## src/rtl/scan_pkg.sv

```systemverilog
// scan_pkg: shared types and constants for the display scan scheduler.
package scan_pkg;
    typedef logic [4:0] digit_t;
    typedef enum logic [1:0] {BASE, OVL, RELEASE} arb_e;
    typedef enum logic {SHOW, GAP} scan_e;
    localparam digit_t BLANK_CODE = 5'b0;
    localparam int BLINK_HALF = 250;
endpackage

```

## src/rtl/ovl_arbiter.sv

```systemverilog
// ovl_arbiter: base/overlay page arbiter with hold counter; switches only on frame strobes.
// SCAN_OVL_BLINK_EN adds a 250-tick on/off phase counter that blanks the overlay.
module ovl_arbiter
    import scan_pkg::*;
#(
    parameter int HOLD_MS = 1500
) (
    input  logic clk_1kHz,
    input  logic i_rst_n,
    input  logic i_frame,
    input  logic i_ovl_req,
    output logic o_sel,
    output logic o_gnt,
    output logic o_done,
    output logic o_blink_off
);
    arb_e        arb_q, arb_d;
    logic [10:0] hold_q, hold_d;
    logic        gnt_q, done_q, done_d;

    always_comb begin
        arb_d  = arb_q;
        done_d = 1'b0;
        hold_d = (arb_q == OVL && hold_q < 11'(HOLD_MS)) ? hold_q + 11'd1 : hold_q;
        if (i_frame) begin
            if (arb_q == BASE && i_ovl_req) begin
                arb_d  = OVL;
                hold_d = '0;
            end else if (arb_q == OVL && hold_q >= 11'(HOLD_MS)) begin
                // expiry wins over a simultaneous request drop
                done_d = 1'b1;
                arb_d  = i_ovl_req ? RELEASE : BASE;
            end else if (arb_q != BASE && !i_ovl_req) begin
                arb_d = BASE;
            end
        end
    end

    assign o_sel  = (arb_d == OVL);
    assign o_gnt  = gnt_q;
    assign o_done = done_q;

    always_ff @(posedge clk_1kHz or negedge i_rst_n) begin
        if (!i_rst_n) begin
            arb_q  <= BASE;
            hold_q <= '0;
            gnt_q  <= 1'b0;
            done_q <= 1'b0;
        end else begin
            arb_q  <= arb_d;
            hold_q <= hold_d;
            gnt_q  <= o_sel;
            done_q <= done_d;
        end
    end

`ifdef SCAN_OVL_BLINK_EN
    logic [7:0] bcnt_q, bcnt_d;
    logic       off_q, off_d;
    logic       wrap;

    assign wrap = (bcnt_q == 8'(BLINK_HALF - 1));

    always_comb begin
        bcnt_d = bcnt_q;
        off_d  = off_q;
        if (arb_d == OVL && arb_q != OVL) begin
            bcnt_d = '0;
            off_d  = 1'b0;
        end else if (arb_q == OVL) begin
            bcnt_d = wrap ? '0 : bcnt_q + 8'd1;
            off_d  = wrap ? ~off_q : off_q;
        end
    end

    always_ff @(posedge clk_1kHz or negedge i_rst_n) begin
        if (!i_rst_n) begin
            bcnt_q <= '0;
            off_q  <= 1'b0;
        end else begin
            bcnt_q <= bcnt_d;
            off_q  <= off_d;
        end
    end

    assign o_blink_off = (arb_d == OVL) && off_d;
`else
    assign o_blink_off = 1'b0;
`endif
endmodule

```

## src/rtl/disp_scan_sched.sv

```systemverilog
// disp_scan_sched: 7-seg digit scan with blank gaps and frame-aligned base/overlay paging.
// Optional overlay blinking via SCAN_OVL_BLINK_EN.
module disp_scan_sched
    import scan_pkg::*;
#(
    parameter int N_DIG       = 8,
    parameter int BLANK_TICKS = 1,
    parameter int HOLD_MS     = 1500
) (
    input  logic                       clk_1kHz,
    input  logic                       i_rst_n,
    input  logic [5*N_DIG-1:0]         i_base_digits,
    input  logic                       i_ovl_req,
    input  logic [5*N_DIG-1:0]         i_ovl_digits,
    output logic                       o_ovl_gnt,
    output logic                       o_ovl_done,
    output logic [$clog2(N_DIG)-1:0]   o_cs_pointer,
    output logic                       o_blank,
    output logic [4:0]                 o_dig_ctrl
);
    localparam int PW = $clog2(N_DIG);
    localparam int GW = (BLANK_TICKS > 1) ? $clog2(BLANK_TICKS + 1) : 1;

    scan_e              state_q, state_d;
    logic [PW-1:0]      ptr_q, ptr_d, ptr_nxt;
    logic [GW-1:0]      gcnt_q, gcnt_d;
    logic               start_q;
    logic               frame, sel, blink_off;
    logic [5*N_DIG-1:0] fbuf_q, fbuf_d;
    logic               blank_q, blank_d;
    digit_t             dig_q, dig_d;

    assign ptr_nxt = (ptr_q == PW'(N_DIG - 1)) ? '0 : ptr_q + 1'b1;

    always_comb begin
        state_d = state_q;
        ptr_d   = ptr_q;
        gcnt_d  = gcnt_q;
        // first edge after reset always opens a frame at digit 0
        if (start_q) begin
            state_d = SHOW;
            ptr_d   = '0;
        end else if (state_q == SHOW) begin
            if (BLANK_TICKS == 0) begin
                ptr_d = ptr_nxt;
            end else begin
                state_d = GAP;
                gcnt_d  = GW'(1);
            end
        end else if (gcnt_q == GW'(BLANK_TICKS)) begin
            state_d = SHOW;
            ptr_d   = ptr_nxt;
        end else begin
            gcnt_d = gcnt_q + 1'b1;
        end
        frame   = (state_d == SHOW) && (ptr_d == '0) &&
                  (start_q || state_q == GAP || BLANK_TICKS == 0);
        fbuf_d  = frame ? (sel ? i_ovl_digits : i_base_digits) : fbuf_q;
        blank_d = (state_d == GAP) || blink_off;
        dig_d   = blank_d ? BLANK_CODE : fbuf_d[5*ptr_d +: 5];
    end

    always_ff @(posedge clk_1kHz or negedge i_rst_n) begin
        if (!i_rst_n) begin
            state_q <= GAP;
            ptr_q   <= '0;
            gcnt_q  <= '0;
            start_q <= 1'b1;
            fbuf_q  <= '0;
            blank_q <= 1'b1;
            dig_q   <= BLANK_CODE;
        end else begin
            state_q <= state_d;
            ptr_q   <= ptr_d;
            gcnt_q  <= gcnt_d;
            start_q <= 1'b0;
            fbuf_q  <= fbuf_d;
            blank_q <= blank_d;
            dig_q   <= dig_d;
        end
    end

    ovl_arbiter #(.HOLD_MS(HOLD_MS)) u_arb (
        .clk_1kHz    (clk_1kHz),
        .i_rst_n     (i_rst_n),
        .i_frame     (frame),
        .i_ovl_req   (i_ovl_req),
        .o_sel       (sel),
        .o_gnt       (o_ovl_gnt),
        .o_done      (o_ovl_done),
        .o_blink_off (blink_off)
    );

    assign o_cs_pointer = ptr_q;
    assign o_blank      = blank_q;
    assign o_dig_ctrl   = dig_q;
endmodule

```

## config.mk

```make
export PLATFORM = ihp-sg13g2
export DESIGN_NAME = disp_scan_sched
export DESIGN_NICKNAME = d
export VERILOG_FILES = /design/src/rtl/scan_pkg.sv /design/src/rtl/ovl_arbiter.sv /design/src/rtl/disp_scan_sched.sv
export SDC_FILE = /design/constraint.sdc
export NUM_CORES = 1
export LEC_CHECK = 0
export BUFFER_PORTS_ARGS = -buffer_cell sg13g2_buf_2
export CAP_MARGIN = 0
export CORE_AREA = 24 24 154 157
export CTS_CLUSTER_DIAMETER = 80
export CTS_CLUSTER_SIZE = 8
export DETAILED_ROUTE_END_ITERATION = 10
export DIE_AREA = 0 0 178 181
export PLACE_DENSITY_LB_ADDON = 0.08
export SYNTH_ARGS = -nofsm -noshare
export SYNTH_HDL_FRONTEND = slang
export SYNTH_SLANG_ARGS = --single-unit
```

## constraint.sdc

```tcl
create_clock -name clk_1kHz -period 1.4 [get_ports clk_1kHz]
set_input_delay 0.14 -clock clk_1kHz [delete_from_list [all_inputs] [get_ports clk_1kHz]]
set_output_delay 0.14 -clock clk_1kHz [all_outputs]
set_load 0.02 [all_outputs]
```

== Yosys cells after proc, flatten, opt, wreduce, memory -nomap -nowiden ==
Index checks and enable logic that the tools add are counted.
Word-level totals
  register bits after elaboration: 66
  input port bits: 83
  output and inout port bits: 11
  word-level logic and storage cells: 55
Operators by class
  add/sub/neg operators: 3
  $mul: 1
  $lt $le $gt $ge: 2
  equality and inequality tests: 3
  shift-type cells: 1
  muxes and demuxes: 23
  bitwise logic cells: 1
  reduce and logical (&&, ||, !) cells: 11
Operator list (number)
  2-to-1 mux 40 bit: 2
  indexed part select 40 x 7 -> 5 bit: 1
  2-to-1 mux 11 bit: 3
  2-to-1 mux 3 bit: 4
  adder 11 x 1 -> 11 bit (second input constant): 1
  greater-or-equal comparator 11 bit (second input constant): 1
  less-than comparator 11 bit (second input constant): 1
  2-to-1 mux 2 bit: 5
  2-to-1 mux 1 bit: 8
  logical AND 1 bit: 6
  multiplier 3 x 3 -> 6 bit (first input constant): 1
  2-to-1 mux 5 bit: 1
  == test 2 x 1 -> 1 bit (second input constant): 2
  adder 3 x 1 -> 3 bit (second input constant): 1
  == test 3 bit (second input constant): 1
  zero test 3 bit: 1
  zero test 2 bit: 1
  nonzero test 2 bit: 1
  adder 1 bit (second input constant): 1
  zero test 1 bit: 1
  logical OR 1 bit: 1
  NOT 1 bit: 1

== Longest topological paths before layout ==
Gate-level depths: netlist (run 1).
  depth in word-level cells: 14
  mapped depth: 8
  mapped depth without buffers: 5

== Modules after synthesis ==
Synthesis (run 1) repeated with hierarchy kept, for this count alone.
Unflattened totals
  cells, all modules: 431
  area, all modules: 7008.9 µm²
By module, submodules not included
  disp_scan_sched: times used 1, cells each 341, area an instance 5553.8 µm², sequential area each 2547.4 µm²
  ovl_arbiter: times used 1, cells each 90, area an instance 1455.1 µm², sequential area each 734.8 µm²

== Least setup slack after synthesis (run 1) ==
OpenSTA, ideal clock, no wires.
  kind: reg-to-reg
  from: register ptr_q[1] (netlist: o_cs_pointer[1])
  to: register u_arb.hold_q[0]
  library setup time: 0.124 ns
  arrival time: 1.142 ns
  required time: 1.276 ns
  setup slack: 0.134 ns
  cell stages (with the launch flop): 9
  buffers on the path: 3
  clock period less this slack: 1.266 ns
  cell sequence: dfrbpq_1 -> nor2b_1 -> nand3_1 -> buf_2 -> and2_1 -> buf_1 -> nor3_1 -> buf_1 -> nor2_1
On the way
  cells in the longest elaborated chain, start to end: 9
  elaborated cells between the ends (all ways): 10
  classes of those cells: 1 x add/sub; 1 x eq/ne; 5 x mux; 3 x reduce/logical
RTL lines
  start: declaration: RTL line disp_scan_sched.sv:25  | logic [PW-1:0] ptr_q, ptr_d, ptr_nxt;
  start signal: assignment: RTL line disp_scan_sched.sv:74  | ptr_q <= ptr_d;
  adder 3 x 1 -> 3 bit or == test 3 bit (tied branches): RTL line disp_scan_sched.sv:33  | assign ptr_nxt = (ptr_q == PW'(N_DIG - 1)) ? '0 : ptr_q + 1'b1;
  2-to-1 mux 3 bit: RTL line disp_scan_sched.sv:33
  2-to-1 mux 3 bit: RTL line disp_scan_sched.sv:50  | end else if (gcnt_q == GW'(BLANK_TICKS)) begin
  2-to-1 mux 3 bit *: RTL line disp_scan_sched.sv:43  | end else if (state_q == SHOW) begin
  2-to-1 mux 3 bit *: RTL line disp_scan_sched.sv:40  | if (start_q) begin
  zero test 3 bit *: RTL line disp_scan_sched.sv:56  | frame = (state_d == SHOW) && (ptr_d == '0) &&
  logical AND 1 bit * (2 in a row): RTL line disp_scan_sched.sv:56
  2-to-1 mux 11 bit *: RTL line ovl_arbiter.sv:25  | if (i_frame) begin
  named net u_arb.hold_d[0]: RTL line ovl_arbiter.sv:18  | logic [10:0] hold_q, hold_d;
  end signal: assignment: RTL line ovl_arbiter.sv:51  | hold_q <= hold_d;
  end: declaration: RTL line ovl_arbiter.sv:18
Mark *: on every way through the listed nets, which the timed path passes. The rest lies on a longest branch.
A chain may end at the register's enable or synchronous reset.

== Final worst setup path (run 1) ==
  from: register ptr_q[0] (netlist: o_cs_pointer[0])
  to: register fbuf_q[30]
On the way
  cells in the longest elaborated chain, start to end: 12
  elaborated cells between the ends (all ways): 13
  classes of those cells: 1 x add/sub; 2 x eq/ne; 7 x mux; 3 x reduce/logical
RTL lines
  adder 3 x 1 -> 3 bit or == test 3 bit (tied branches): RTL line disp_scan_sched.sv:33
  2-to-1 mux 3 bit: RTL line disp_scan_sched.sv:33
  2-to-1 mux 3 bit: RTL line disp_scan_sched.sv:50
  2-to-1 mux 3 bit *: RTL line disp_scan_sched.sv:43
  2-to-1 mux 3 bit *: RTL line disp_scan_sched.sv:40
  zero test 3 bit *: RTL line disp_scan_sched.sv:56
  logical AND 1 bit * (2 in a row): RTL line disp_scan_sched.sv:56
  2-to-1 mux 2 bit: RTL line ovl_arbiter.sv:25
  == test 2 x 1 -> 1 bit: RTL line ovl_arbiter.sv:39  | assign o_sel = (arb_d == OVL);
  2-to-1 mux 40 bit: RTL line disp_scan_sched.sv:58  | fbuf_d = frame ? (sel ? i_ovl_digits : i_base_digits) : fbuf_q;
  2-to-1 mux 40 bit *: RTL line disp_scan_sched.sv:58
  named net fbuf_d[30]: RTL line disp_scan_sched.sv:29  | logic [5*N_DIG-1:0] fbuf_q, fbuf_d;
  end signal: assignment: RTL line disp_scan_sched.sv:77  | fbuf_q <= fbuf_d;
  end: declaration: RTL line disp_scan_sched.sv:29
Marks and branches as above.

==> results of run 1 <==
[per-layer routing]
metal / wire length [µm] / vias to the layer above / part of all wire / track usage
Metal3: 6983 / 54 / 0.46 / 0.1117
Metal5: 0 / - / 0 / 0
Metal1: - / 1735 / - / -
Metal2: 7941 / 1440 / 0.52 / 0.1567
Metal4: 373 / 0 / 0.024 / 0.001648
[path summary, 6_finish.rpt]
path                                                 from  cells past startpoint  slack, ps               endpoint
worst max-delay path            o_cs_pointer[0]$_DFF_PN0_                      8        110   fbuf_q[30]$_DFF_PN0_
worst min-delay path                     i_ovl_digits[12]                      3         10   fbuf_q[12]$_DFF_PN0_
worst max register to register  o_cs_pointer[0]$_DFF_PN0_                      8        110   fbuf_q[30]$_DFF_PN0_
worst min register to register   u_arb.arb_q[1]$_DFF_PN0_                      1        320  u_arb.o_gnt$_DFF_PN0_
max in group asynchronous                         i_rst_n                      3        930   fbuf_q[28]$_DFF_PN0_
min in group asynchronous                         i_rst_n                      1         40   fbuf_q[29]$_DFF_PN0_
[synth_stat cells]
| cell | n | area share |
|---|---|---|
| buf_2 | 2 | 0.0031 |
| xnor2_1 | 4 | 0.010 |
| mux2_1 | 1 | 0.0031 |
| buf_8 | 4 | 0.016 |
| xor2_1 | 8 | 0.020 |
| nand3b_1 | 2 | 0.0044 |
| a221oi_1 | 7 | 0.018 |
| a21o_1 | 4 | 0.0088 |
| or2_1 | 2 | 0.0031 |
| nand4_1 | 9 | 0.017 |
| a21oi_1 | 23 | 0.036 |
| nor3_1 | 5 | 0.0078 |
| tiehi | 1 | 0.0013 |
| buf_4 | 1 | 0.0025 |
| inv_1 | 53 | 0.050 |
| and4_1 | 1 | 0.0025 |
| nand3_1 | 17 | 0.027 |
| and2_1 | 19 | 0.030 |
| nand2b_1 | 2 | 0.0031 |
| dfrbpq_1 | 61 | 0.52 |
| nor2b_1 | 3 | 0.0047 |
| buf_1 | 18 | 0.023 |
| nand2_1 | 15 | 0.019 |
| and3_1 | 7 | 0.015 |
| a22oi_1 | 35 | 0.066 |
| nor2_1 | 14 | 0.018 |
| or3_1 | 1 | 0.0022 |
| o21ai_1 | 48 | 0.075 |
[worst reg2reg max path, stage delays in order, from the launching register on]
cell,delay [ps]
dfrbpq_1,230
and2_1,140
nand3_1,120
a221oi_1,210
buf_2,130
buf_8,80
buf_4,110
a22oi_1,70
o21ai_1,50
[cell families after synthesis]
logic type | synth area share
flip-flops | 0.5156
other | 0.001252
buffers and inverters | 0.09423
multiplexers | 0.003131
AO/OA/AOI/OAI | 0.2029
XOR/XNOR | 0.03005
AND/OR/NAND/NOR | 0.1528
[cell type report]
type / count / share of cell area
tie: 1 / 0.0008584
timing repair buffer: 217 / 0.2953
inverter: 53 / 0.03412
multi-input combinational: 227 / 0.2670
sequential: 61 / 0.3545
clock buffer: 17 / 0.04635
clock inverter: 3 / 0.001931
[metrics by stage]
step	instance area, µm²	utilization
detailed placement	6920	0.4155
global route	8455	0.5076
global placement	6920	0.4155
floorplan	5797	-
CTS	8406	0.5047
finish	8455	0.5076
[sequential cells by signal, indices dropped and copies added (netlist names)]
register,cells
fbuf_q,35
gcnt_q,1
o_blank,1
o_cs_pointer,3
o_dig_ctrl,5
start_q,1
u_arb.arb_q,2
u_arb.hold_q,11
u_arb.o_done,1
u_arb.o_gnt,1
[power breakdown]
group	total [mW]	switching [mW]	internal, mW
clock	1.36	0.498	0.866
combinational	0.579	0.252	0.327
sequential	2.71	0.0926	2.61
[placed cells by master, fill, tap and decap left out, types with 4 or more instances in the layout]
cell type and instances:
a22oi_1 35, xor2_1 8, o21ai_1 48, a221oi_1 7, buf_1 36, nand2_1 15, nand4_1 9, nor2_1 14
buf_2 99, buf_8 19, dlygate4sd3_1 66, inv_1 56, and3_1 7, nor3_1 5, xnor2_1 4, and2_1 18
dfrbpq_1 56, dfrbpq_2 5, nand3_1 17, a21o_1 4, buf_4 14, a21oi_1 23
[timing repair]
| item | in CTS | in global routing |
|---|---|---|
| hold endpoints to repair | 37 | 0 |
| setup buffers | 0 | 4 |
| setup endpoints to repair | 0 | 43 |
| gates resized for setup | 0 | 8 |
| hold buffers | 66 | 0 |
==> flow_summary_export.csv, run 1 <==
group,metric,value,unit
status,outcome,"finished with violations",
status,violations,"fanout limit",
critical_path,critPathTopFamily,"compound AO/OA/AOI/OAI gates",
finish,seqCellArea,2997,µm²
routing,drt-initial-drc-count,193,
floorplanning,die_h,181,µm
grt,antenna_found_initial,0,
finish,n_antenna_cell,0,
power_and_ir_drop,finalPower,4.651,mW
critical_path,arrival,1490,ps
floorplanning,start_util,0.3480,
logic_synthesis,synth_seq_cells,61,
routing,antenna_left,0,
clock_network,cts_buffers,17,
sta,hold_viol,0,
finish,fill_cells,994,
sta,max_freq,0.7767,GHz
logic_synthesis,yosysWarnings,1,
power_and_ir_drop,irDropWorstVdd,13.33,mV
place,hpwl,11900,µm
critical_path,cpPeakStageDelay,230,ps
logic_synthesis,syn_area,5797,µm²
place,place.gp.congestion,0.5426,
logic_synthesis,syn_nets,450,
sta,skew,6.320,ps
clock_network,cts_num_sinks,61,
finish,stdcell_count,579,
place,place_inst,489,
sta,tightestPinTransition,482.0,ps
grt,grt_pass1_wl,23770,µm
grt,grt-ovfl-total,0,
floorplanning,tap_cells,0,
critical_path,path_class,"reg -> reg",
sta,maxSlewViolCount,0,
place,port_buffers,93,
sta,slew_headroom,0.8078,
critical_path,cp_slowest_cell,"dfrbpq_1",
critical_path,worstPathMaxFanout,8,
finish,final_net_count,661,
logic_synthesis,syn_avg_cell_area,15.80,µm²
sta,finalSetupViolCount,0,
routing,viasPerCell,5.577,
floorplanning,row_count,34,
finish,multi_input_area,2257,µm²
sta,holdWs,10.02,ps
worst_hold_path,hp-class,"in -> reg",
critical_path,end_kind,"flop",
sta,fin_ws,112.5,ps
clock_network,root_buffer,"buf_4",
critical_path,worstPathCellList,"and2_1 > nand3_1 > a221oi_1 > buf_2 > buf_8 > buf_4 > a22oi_1 > o21ai_1",
run,max_cap_viol_count,0,
sta,grt_setup_unrepaired,"no",
critical_path,required,1600,ps
grt,grt_max_degree,17,
critical_path,critPathBufInv,3,
clock_network,cts_tree,"done",
routing,vias,3229,
power_and_ir_drop,p_leak,569.4,nW
grt,grt_use_total,0.06649,
finish,syn2layout_area_growth,45.85,%
clock_network,cts_max_path_buffers,2,
power_and_ir_drop,powerDensity,550.1,nW/µm²
critical_path,start_kind,"flop",
clock_network,clk_pin_slew_worst_paths,30,ps
sta,finalCritPeriodShare,0.9196,
floorplanning,core,16660,µm²
finish,final_layout_size_suffix_gt1_frac,0.2383,
routing,finalWirelength,15300,µm
sta,period_needed,1287,ps
routing,drt_first_pass_iters,4,
floorplanning,io_pins,94,
logic_synthesis,synth_seq_area_share,0.5156,
sta,drv_fanout,1,
routing,drc_errors,0,
grt,grt_pass1_vias,3550,
floorplanning,die-area,32220,µm²
clock_network,ctsHtreeMaxLevel,4,
sta,tns,0,ps
place,place_worst_setup_slack,74.59,ps
logic_synthesis,synth_cells,367,
floorplanning,die_w,178,µm
clock_network,insertion_delay,330,ps
routing,wl_per_cell,26.42,µm
logic_synthesis,yosysUniqueCellTypes,28,
Power figures use the tool's default switching activity.
==> inputs of run 2 (changes only) <==
Settings changed: CORE_AREA 24 24 154 157 to 24 24 167 170, DIE_AREA 0 0 178 181 to 0 0 191 194, SYNTH_HIERARCHICAL set to 1.
Clock period 1.4 ns to 1.6 ns, I/O delays scaled along.
==> run 2 against run 1 <==
Net effect:
- the flow finishes with violations (fanout limit, setup timing)
- sequential power shrank 5%
- critical path depth rose by 4
- design area rose by 12%
- hold slack better by 80 ps
- flip-flop and latch count is 6 higher
- area after synthesis increased by 21%
==> flow_summary_export.csv, run 2 <==
group,metric,value,unit
status,outcome,"finished with violations",
status,violations,"fanout limit, setup timing",
routing,antenna_left,0,
sta,tightestPinTransition,374.3,ps
finish,final_net_count,715,
floorplanning,tap_cells,0,
critical_path,worstPathCellList,"nand3_1 > a221oi_1 > buf_2 > nand3_1 > and2_2 > buf_1 > buf_8 > mux2_1 > and2_1 > nor4_1 > or3_1 > a221oi_1",
sta,period_needed,1691,ps
critical_path,path_class,"reg -> reg",
place,place_inst,605,
finish,top_register,"fbuf_q",
grt,grt-ovfl-total,0,
critical_path,cp_slowest_cell,"dfrbpq_1",
clock_network,ctsHtreeMaxLevel,4,
logic_synthesis,synth.top_cells.by_count,"67 x a21oi_1, 67 x dfrbpq_1, 37 x mux2_1, 35 x nor2_1, 32 x nor2b_1",
logic_synthesis,synthTopCellsByArea,"dfrbpq_1 47%, mux2_1 9.6%, a21oi_1 8.7%",
worst_hold_path,hp-class,"in -> reg",
floorplanning,io_pins,94,
floorplanning,die_w,191,µm
routing,drc_errors,0,
logic_synthesis,syn_area,7009,µm²
power_and_ir_drop,p_sw_frac,0.1939,
finish,syn2layout_area_growth,34.79,%
power_and_ir_drop,irDropWorstVdd,18.47,mV
grt,grt_use_total,0.06235,
clock_network,root_buffer,"buf_8",
sta,finalSetupViolCount,5,
critical_path,required,1740,ps
critical_path,critPathBufInv,3,
finish,final_common_cell,"buf_2",
sta,skew,10.70,ps
critical_path,worstPathMaxFanout,4,
power_and_ir_drop,switching_power,1.053,mW
logic_synthesis,synth_seq_cells,67,
routing,dr_wl_metal3,8066,µm
sta,hold_viol,0,
floorplanning,die-area,37050,µm²
routing,drt_first_pass_iters,4,
critical_path,end_kind,"flop",
place,hpwl,14050,µm
finish,final_layout_size_suffix_gt1_frac,0.2411,
critical_path,start_kind,"flop",
clock_network,cts_hold_buf,0,
floorplanning,die_h,194,µm
place,port_buffers,93,
power_and_ir_drop,p_clk_frac,0.394,
critical_path,cpPeakStageDelay,180,ps
finish,n_antenna_cell,0,
routing,drt-initial-drc-count,138,
sta,grt_setup_unrepaired,"yes",
floorplanning,start_util,0.3515,
logic_synthesis,syn_avg_cell_area,16.26,µm²
clock_network,insertion_delay,290,ps
grt,grt_max_degree,17,
routing,top_layer_used,"Metal4",
place,place.gp.congestion,0.5198,
grt,grt_pass1_vias,3882,
logic_synthesis,yosysWarnings,4,
grt,grt_pass1_wl,25780,µm
routing,finalWirelength,17290,µm
power_and_ir_drop,powerDensity,574.7,nW/µm²
clock_network,cts_num_sinks,67,
critical_path,arrival,1840,ps
sta,slew_headroom,0.8507,
clock_network,cts_max_path_buffers,2,
sta,max_freq,0.5914,GHz
power_and_ir_drop,p_leak,717.9,nW
sta,finalCritPeriodShare,1.057,
clock_network,cts_buffers,17,
finish,stdcell_count,643,
power_and_ir_drop,p_int,4.376,mW
floorplanning,row_count,37,
sta,fin_ws,-90.92,ps
sta,drv_fanout,1,
logic_synthesis,synth_cells,431,
floorplanning,core,19940,µm²
routing,wl_metal2,8884,µm
routing,wl_metal4,341,µm
sta,tns,-361.0,ps
sta,holdWs,89.77,ps
routing,wl_per_cell,26.89,µm
run,max_cap_viol_count,0,
logic_synthesis,synth_seq_area_share,0.4683,
finish,final_cell_mix,"106 x buf_2, 90 x buf_1, 65 x a21oi_1, 64 x dfrbpq_1",
routing,viasPerCell,5.796,
clock_network,clk_pin_slew_worst_paths,30,ps
logic_synthesis,synth_top_area_cell,"dfrbpq_1",
logic_synthesis,syn_nets,514,
sta,maxSlewViolCount,0,
logic_synthesis,yosysUniqueCellTypes,37,
finish,final_util,0.4738,
clock_network,cts_tree,"done",
power_and_ir_drop,power_frac_seq,0.475,
routing,vias,3727,
grt,antenna_found_initial,0,
logic_synthesis,synth_top_cell_area_share,0.4683,
critical_path,critPathTopFamily,"simple AND/OR/NAND/NOR gates",
power_and_ir_drop,pwr-share-comb,0.131,
finish,largest_reg_flops,40,
logic_synthesis,synth_ff_type,"dfrbpq_1",
## run 2: what timing repair did
| item | CTS | global route |
|---|---|---|
| setup buffers | 3 | 5 |
| pin swaps | 5 | 9 |
| setup endpoints to repair | 26 | 31 |
| gates cloned | 0 | 0 |
| resized for setup | 10 | 18 |
## run 2: worst paths after layout
kind | cells after the start | slack (ps) | end | startpoint
min reg2reg | 2 | 310 | fbuf_q[28]$_DFF_PN0_ | fbuf_q[28]$_DFF_PN0_
max | 12 | -90 | o_dig_ctrl[2]$_DFF_PN0_ | u_arb/hold_q[6]$_DFF_PN0_
min in group asynchronous | 2 | 250 | fbuf_q[36]$_DFF_PN0_ | i_rst_n
max reg2reg | 12 | -90 | o_dig_ctrl[2]$_DFF_PN0_ | u_arb/hold_q[6]$_DFF_PN0_
max in group asynchronous | 3 | 1030 | o_dig_ctrl[3]$_DFF_PN0_ | i_rst_n
min | 3 | 90 | fbuf_q[34]$_DFF_PN0_ | i_ovl_digits[34]
## run 2: per-stage QoR
step / power, mW / setup WS, ps / cell area, µm²
final: 5.430 / -90.92 / 9448
after global routing: 5.632 / -245.1 / 9448
after CTS: 5.456 / -109.3 / 9326
after detailed placement: 3.279 / -174.3 / 8453
after global placement: 3.271 / -125.9 / 8453
after floorplan: 3.006 / -136.4 / 7152
## run 2: logic make-up (layout without fill, tap and decap cells)
logic type / Yosys count / count (layout) / share of synthesized area
AND/OR/NAND/NOR: 161 / 161 / 0.2115
other: 2 / 2 / 0.002071
XOR/XNOR: 2 / 2 / 0.004142
multiplexers: 41 / 41 / 0.1098
flip-flops: 67 / 67 / 0.4683
buffers and inverters: 45 / 257 / 0.04763
AO/OA/AOI/OAI: 113 / 113 / 0.1566
## run 2: routing by layer
metal   GRT usage  up-vias
Metal1          -     1995
Metal2     0.1457     1678
Metal3     0.1078       54
Metal4          0        0
Metal5          0        -
## run 2: layout make-up
| class | instances | area, µm² |
|---|---|---|
| Clock buffer | 17 | 749.3 |
| Fill cell | 1186 | 10490 |
| Clock inverter | 13 | 70.76 |
| Tie cell | 2 | 14.52 |
| Timing Repair Buffer | 207 | 1802 |
| Inverter | 20 | 114.3 |
| Sequential cell | 67 | 3288 |
| Multi-Input combinational cell | 317 | 3409 |
## run 2: power by group through the flow
| stage | registers [mW] | clock network [mW] | logic [mW] |
|---|---|---|---|
| 2_1_floorplan | 2.60 | 0 | 0.410 |
| 6_report | 2.58 | 2.14 | 0.709 |
| 4_1_cts | 2.59 | 2.18 | 0.692 |
| 3_5_place_dp | 2.60 | 0 | 0.679 |
| 5_1_grt | 2.60 | 2.25 | 0.785 |
| 3_3_place_gp | 2.60 | 0 | 0.670 |
## run 2: worst min-delay path: cells and delay by family
| family | cells | cell delay (ps) |
|---|---|---|
| buffers and inverters | 1 | 60 |
| AO/OA/AOI/OAI | 2 | 130 |
